--- src/rtl/servo_pwm_gen_if.sv ---
// servo_pwm_gen_if
//   Angle-word handshake between an angle source and servo_pwm_gen.
//   angle_in    : requested angle in degrees (source -> generator)
//   angle_valid : angle_in holds a word to transfer (source -> generator)
//   angle_ready : generator can take a word; transfer on valid & ready
interface servo_pwm_gen_if;
   logic [7:0] angle_in;
   logic       angle_valid;
   logic       angle_ready;

   modport master (output angle_in, output angle_valid, input angle_ready);
   modport slave  (input angle_in, input angle_valid, output angle_ready);
endinterface

--- src/rtl/servo_pwm_gen.sv ---
// servo_pwm_gen
//   Drives one hobby-servo PWM line from a 0..180 degree angle stream.
//   Incoming angles land in a one-deep shadow register. The shadow is copied
//   into the active angle only at a frame boundary, so a pulse is never cut
//   short or stretched by a mid-frame update.
// Ports
//   clk          : system clock
//   reset_n      : synchronous, active-low reset
//   enable       : 1 = generate frames, 0 = stop after the current frame
//   angle        : angle handshake (slave side)
//   pwm_out      : servo pulse, high for pulse_us microseconds per frame
//   frame_start  : one-cycle strobe on the first cycle of each frame
//   active_angle : angle in use for the current frame
//   pulse_us     : pulse width of the current frame in microseconds
//   range_err    : one-cycle strobe, accepted angle was > 180 (clamped)
module servo_pwm_gen #(
   parameter int unsigned TICKS_PER_US = 12,
   parameter int unsigned FRAME_US     = 20000,
   parameter int unsigned MIN_US       = 500,
   parameter int unsigned SCALE_Q16    = 728178,
   parameter int unsigned RESET_ANGLE  = 90
) (
   input  logic             clk,
   input  logic             reset_n,
   input  logic             enable,
   servo_pwm_gen_if.slave   angle,
   output logic             pwm_out,
   output logic             frame_start,
   output logic [7:0]       active_angle,
   output logic [11:0]      pulse_us,
   output logic             range_err
);

   localparam int unsigned   PW        = $clog2(TICKS_PER_US);
   localparam int unsigned   FW        = $clog2(FRAME_US);
   localparam logic [PW-1:0] PRESC_MAX = PW'(TICKS_PER_US - 1);
   localparam logic [FW-1:0] FRAME_MAX = FW'(FRAME_US - 1);

   // MIN_US + floor(a * SCALE_Q16 / 65536), 28-bit product, no rounding.
   function automatic logic [11:0] pulse_of(input logic [7:0] a);
      logic [27:0] prod;
      prod = 28'(a) * 28'(SCALE_Q16);
      return 12'(MIN_US) + 12'(prod >> 16);
   endfunction

   localparam logic [7:0]  RESET_ANG   = 8'(RESET_ANGLE);
   localparam logic [11:0] RESET_PULSE = pulse_of(RESET_ANG);

   typedef enum logic [1:0] {IDLE, RUN, STOPPING} state_t;

   state_t         state, state_n;
   logic [PW-1:0]  presc, presc_n;
   logic [FW-1:0]  frame_cnt, frame_n;
   logic [7:0]     shadow;
   logic           shadow_full;
   logic           apply, apply_upd;
   logic           accept;
   logic [7:0]     angle_n;
   logic [11:0]    pulse_n;
   logic           pwm_n, frame_start_n;

   assign angle.angle_ready = !shadow_full;
   assign accept            = angle.angle_valid && !shadow_full;

   always_comb begin
      state_n = state;
      presc_n = presc;
      frame_n = frame_cnt;
      apply   = 1'b0;
      unique case (state)
         IDLE: begin
            if (enable) begin
               state_n = RUN;
               apply   = 1'b1;
            end
         end
         RUN, STOPPING: begin
            if (presc == PRESC_MAX && frame_cnt == FRAME_MAX) begin
               // Frame boundary: either roll into a new frame or park in IDLE.
               presc_n = '0;
               frame_n = '0;
               if (enable) begin
                  state_n = RUN;
                  apply   = 1'b1;
               end else begin
                  state_n = IDLE;
               end
            end else begin
               state_n = enable ? RUN : STOPPING;
               if (presc == PRESC_MAX) begin
                  presc_n = '0;
                  frame_n = frame_cnt + 1'b1;
               end else begin
                  presc_n = presc + 1'b1;
               end
            end
         end
         default: state_n = IDLE;
      endcase

      apply_upd = apply && shadow_full;
      angle_n   = apply_upd ? shadow : active_angle;
      pulse_n   = apply_upd ? pulse_of(shadow) : pulse_us;

      // Outputs are registered from next-state values so the pin is a clean
      // flop output; the pulse is high while the elapsed microsecond count is
      // below pulse_us, i.e. exactly pulse_us*TICKS_PER_US cycles.
      pwm_n         = (state_n != IDLE) && (32'(frame_n) < 32'(pulse_n));
      frame_start_n = (state_n != IDLE) && (presc_n == '0) && (frame_n == '0);
   end

   always_ff @(posedge clk) begin
      if (!reset_n) begin
         state        <= IDLE;
         presc        <= '0;
         frame_cnt    <= '0;
         shadow       <= '0;
         shadow_full  <= 1'b0;
         active_angle <= RESET_ANG;
         pulse_us     <= RESET_PULSE;
         pwm_out      <= 1'b0;
         frame_start  <= 1'b0;
         range_err    <= 1'b0;
      end else begin
         state        <= state_n;
         presc        <= presc_n;
         frame_cnt    <= frame_n;
         active_angle <= angle_n;
         pulse_us     <= pulse_n;
         pwm_out      <= pwm_n;
         frame_start  <= frame_start_n;
         range_err    <= accept && (angle.angle_in > 8'd180);
         // accept and apply_upd are mutually exclusive: a full shadow blocks accept.
         if (accept) begin
            shadow      <= (angle.angle_in > 8'd180) ? 8'd180 : angle.angle_in;
            shadow_full <= 1'b1;
         end else if (apply_upd) begin
            shadow_full <= 1'b0;
         end
      end
   end

endmodule

--- src/flat_wrapper.sv ---
// flat-port wrapper written by rule: the top's interface ports become plain ports
module servo_pwm_gen_flat 
#(
   parameter int unsigned TICKS_PER_US = 12,
   parameter int unsigned FRAME_US     = 20000,
   parameter int unsigned MIN_US       = 500,
   parameter int unsigned SCALE_Q16    = 728178,
   parameter int unsigned RESET_ANGLE  = 90
)
  (clk, reset_n, enable, pwm_out, frame_start, active_angle, pulse_us, range_err, angle_angle_in, angle_angle_valid, angle_angle_ready);
  servo_pwm_gen_if angle_i ();
  input  logic clk;
  input  logic reset_n;
  input  logic enable;
  output logic pwm_out;
  output logic frame_start;
  output logic [7:0] active_angle;
  output logic [11:0] pulse_us;
  output logic range_err;
  input wire logic [$bits(angle_i.angle_in)-1:0] angle_angle_in;
  input wire logic [$bits(angle_i.angle_valid)-1:0] angle_angle_valid;
  output wire logic [$bits(angle_i.angle_ready)-1:0] angle_angle_ready;
  assign angle_i.angle_in = angle_angle_in;
  assign angle_i.angle_valid = angle_angle_valid;
  assign angle_angle_ready = angle_i.angle_ready;
  servo_pwm_gen #(.TICKS_PER_US(TICKS_PER_US), .FRAME_US(FRAME_US), .MIN_US(MIN_US), .SCALE_Q16(SCALE_Q16), .RESET_ANGLE(RESET_ANGLE)) u_core (.clk(clk), .reset_n(reset_n), .enable(enable), .angle(angle_i), .pwm_out(pwm_out), .frame_start(frame_start), .active_angle(active_angle), .pulse_us(pulse_us), .range_err(range_err));
endmodule
--- config.mk ---
export PLATFORM = asap7
export DESIGN_NAME = servo_pwm_gen_flat
export DESIGN_NICKNAME = d
export VERILOG_FILES = /design/src/rtl/servo_pwm_gen_if.sv /design/src/rtl/servo_pwm_gen.sv /design/src/flat_wrapper.sv
export SDC_FILE = /design/constraint.sdc
export NUM_CORES = 1
export LEC_CHECK = 0
export BUFFER_PORTS_ARGS = -buffer_cell BUFx2_ASAP7_75t_R
export CAP_MARGIN = 5
export CORE_MARGIN = 1
export CORE_UTILIZATION = 57
export CORNER = WC
export CTS_BUF_LIST = BUFx4_ASAP7_75t_R
export DETAILED_ROUTE_END_ITERATION = 10
export GPL_TIMING_DRIVEN = 0
export PLACE_DENSITY = 0.83
export RECOVER_POWER = 25
export SYNTH_ARGS = -nofsm -noshare
export SYNTH_HDL_FRONTEND = slang
export SYNTH_SLANG_ARGS = --single-unit
--- constraint.sdc ---
# times in ps, capacitances in fF
create_clock -name clk -period 1120 [get_ports clk]
set_input_delay 56 -clock clk [delete_from_list [all_inputs] [get_ports clk]]
set_output_delay 56 -clock clk [all_outputs]
set_load 10 [all_outputs]
==> results_dict.tcl <==
set metrics [dict create \
    grt_setup_unrepaired "true" \
    p_seq_share_pct 28.0 \
    detail_route.wl_per_cell_um 1.929 \
    internal_power_mw 0.1035 \
    cts_max_level 2 \
    compound_gate_fraction_of_synth_area_pct 23.75 \
    ys_top_cells_by_area "DFFHQNx1 (20%), XNOR2x2 (7.4%), AND2x2 (5.9%), AO21x1 (5.6%), NAND2x1 (4.8%)" \
    synth_area_leader_cell "DFFHQNx1" \
    finish.net_count 767 \
    routed-via-count 6197 \
    adder_and_majority_gate_portion_of_the_synthesized_area_pct 5.047 \
    diode_count 0 \
    yosys.area_share.xor_xnor_pct 12.85 \
    post-route-util_pct 64.45 \
    crit_arrival_ps 1251 \
    yosys.cell_types.count 45 \
    ws_path_type "flop to flop" \
    drt_wl_total_um 1603 \
    drc 0 \
    total_length_of_routed_m4_wires_um 165 \
    top_level_ports 36 \
    grt_pass1_vias 5581 \
    post_drt_via_cell_ratio 7.457 \
    synthTopCellsByCount "INVx1 (67), AND2x2 (53), DFFHQNx1 (53), AO21x1 (50), NAND2x1 (43)" \
    leakage_nw 1129 \
    cp.buffers_inverters 3 \
    maxSlewHeadroom_pct 28.59 \
    postLayoutSetupSlackWorst_ps -61.17 \
    setup_violations 2 \
    postSynthRegisterBits 53 \
    max_freq_mhz 846.6 \
    clockBufferDepth 2 \
    post_synthesis_simple_gate_area_fraction_pct 30.79 \
    drt-m2-wl_um 616 \
    dp_worst_setup_slack_ps -226.9 \
    cp_top_family "compound AO/OA/AOI/OAI gates" \
    timing.critical_path.to_type "flop" \
    timing_hold_violations_final 0 \
    most_frequent_cell_on_the_critical_path "XNOR2x2" \
    crit_path_start_kind "flop" \
    clk-insertion-delay-late_ps 90 \
    mappedNetlistArea_um2 78.28 \
    globalRoute.totalOverflow 0 \
    synthMostInstantiatedCell "INVx1" \
    setup.reg_to_reg.worst_slack_ps -61 \
    worst-path-max-fanout 4 \
    yosysWarnings 1 \
    outcome "finished, violations left" \
    die_y_um 13.72 \
    violations_in_the_final_reports "negative setup slack" \
    cts.reportedPaths.clkPinSlew_ps 46 \
    cts_buffers 5 \
    finalCriticalPeriod_ps 1181 \
    syn_to_final_growth_pct 11.49 \
    swShare_pct 39.48 \
    worst_hold_path_type "input pin to flop" \
    pwr-share-clk_pct 13.3 \
    ant_nets 0 \
    power_mw 0.1729 \
    dr_wl_m3_um 794 \
    synth_flop_cell "DFFHQNx1" \
    grt_pass1_wl_um 2598 \
    placed_area_um2 83.95 \
    tritoncts "built" \
    chain_of_cells_forming_the_critical_path "BUFx6f -> BUFx12f -> XNOR2x2 -> XNOR2x2 -> FAx1 -> FAx1 -> BUFx3 -> OR3x1 -> AO211x2 -> AO32x1 -> AO221x1 -> AND3x4 -> XNOR2x2 -> OR4x1 -> AND5x2 -> AO21x1 -> XNOR2x1 -> AOI21x1 -> AOI211x1 -> AO221x1 -> AOI221x1" \
    placementRows 43 \
    tritoncts_num_sinks 53 \
    netlist.area_leader.share_pct 19.74 \
    final.setup_skew_ps 8.969 \
    port_buffer_count 35 \
    detailed_routing_iteration_count_for_the_pre_antenna_repair_pass 4 \
    layout-drive-gt1-share_pct 44.03 \
    finish.instance_area_um2 87.28 \
    grt_max_degree 20 \
    final.period_utilization_pct 105.5 \
    largest_family_of_logic_cells_by_synthesized_area "simple AND/OR/NAND/NOR gates" \
    synth_async_sr_flop_share_pct 0 \
    syn_nets 696 \
    fp.dieW_um 13.72 \
    cts_root_buf "BUFx4" \
    cpPeakStageDelay_ps 115 \
    synth_instances 673 \
    place_hpwl_um 1273 \
    part_of_the_yosys_area_used_for_sequential_elements_pct 19.74 \
    p_comb_share_pct 58.7 \
    tightest_slew_ps 228.5 \
    dr.first_iter.drc_count 176 \
    area_enclosed_by_the_die_boundary_um2 188.2 \
    fp.coreArea_um2 135.4 \
    grtUsageTotal_pct 10.36 \
    max-cap-violations 0 \
    number_of_max_slew_violations_in_the_final_report 0 \
    place.gp.congestion 0.5905 \
    synth.avg_cell_area_um2 0.1163 \
    critical_path_required_ps 1190 \
    switching_power_mw 0.06828 \
    initial_standard_cell_utilization_of_the_core_pct 57.81 \
    powerDensity_nw_per_um2 1982 \
    critPathSlowestCell "FAx1" \
    worst_ir_drop_vdd_mv 0.7509 \
]
## final timing paths
kind	startpoint	endpoint	depth (start not counted)
worst max register to register	u_core.shadow[2]$_SDFFE_PN0P_	u_core.pwm_out$_SDFF_PN0_	21
worst min register to register	u_core.pulse_us[3]$_SDFF_PN1_	u_core.pulse_us[3]$_SDFF_PN1_	2
worst max-delay path	u_core.shadow[2]$_SDFFE_PN0P_	u_core.pwm_out$_SDFF_PN0_	21
worst min-delay path	enable	u_core.state[1]$_SDFF_PN0_	4
## per-layer routing
metal,global-route usage [%],part of all wire [%],vias to the layer above
M1,-,-,2420
M2,24.36,38,3346
M3,21.51,50,404
M4,2.206,10,27
M5,1.955,1.6,0
M6,0,0,0
M7,0,0,-
## area by class of cell
type | count | area [um2]
multi-input cells | 511 | 56.82
fillers | 732 | 48.14
flip-flops and latches | 53 | 15.45
repair buffers | 66 | 4.986
plain buffers | 37 | 3.572
inverters | 70 | 3.149
well taps | 86 | 2.508
clock buffers | 6 | 0.6124
clock inverters | 2 | 0.1750
## power groups by stage
stage / clock [mW] / combinational (mW) / sequential (mW)
final: 0.0229 / 0.102 / 0.0485
after global routing: 0.0244 / 0.105 / 0.0486
after detailed placement: 0 / 0.0961 / 0.0505
after floorplan: 0 / 0.0857 / 0.0505
after CTS: 0.0232 / 0.100 / 0.0485
after global placement: 0 / 0.0945 / 0.0505
## layout by cell type (no fill, tap or decap), types with 3 or more instances in the layout
cell	instances
BUFx2	85
INVx1	66
AND2x2	53
DFFHQNx1	53
AO21x1	50
NAND2x1	43
OR3x1	37
XNOR2x2	36
AND3x1	32
NOR2x1	31
OA21x2	31
OR2x2	24
OA211x2	24
XOR2x2	18
OR4x1	16
OAI21x1	16
MAJx2	13
FAx1	11
AND4x1	10
AOI21x1	10
BUFx3	8
BUFx6f	7
AO221x1	7
XNOR2x1	6
BUFx4	6
OR5x1	5
AO32x1	5
OA31x2	4
INVx2	3
AO211x2	3
NOR3x1	3
AOI22x1	3
AND5x1	3
## registers in the layout, summed over array words and instances (netlist names), 2 cells and up
| register | flops |
|---|---|
| u_core.frame_cnt | 15 |
| u_core.pulse_us | 12 |
| u_core.active_angle | 8 |
| u_core.presc | 4 |
| u_core.shadow | 8 |
| u_core.state | 2 |
## through the flow
| step | setup TNS [ps] | hold WS (ps) | cells |
|---|---|---|---|
| 2_1_floorplan | -202.3 | 65.25 | 673 |
| 3_3_place_gp | -963.0 | 99.10 | 794 |
| 3_5_place_dp | -1137 | 99.67 | 794 |
| 4_1_cts | -86.81 | 18.75 | 827 |
| 5_1_grt | -147.6 | 18.88 | 831 |
| 6_report | -94.99 | 21.33 | 831 |
## cells by family after synthesis
logic type               after synthesis
AND/OR/NAND/NOR                      262
AO/OA/AOI/OAI                        163
buffers and inverters                109
XOR/XNOR                              62
flip-flops                            53
adder cells (fa/ha/maj)               24
## timing repair
action,CTS,global route
pin swaps,9,4
endpoints found under the setup margin,10,3
endpoints found under the hold margin,2,0
setup buffers,26,4
hold buffers,1,0
gates resized for setup,11,2
## tightest hold or removal path: stages
cell	delay, ps
BUFx2	20
BUFx2	29
INVx1	11
AND4x1	21
Note: power is estimated with default switching activity, not from simulation.
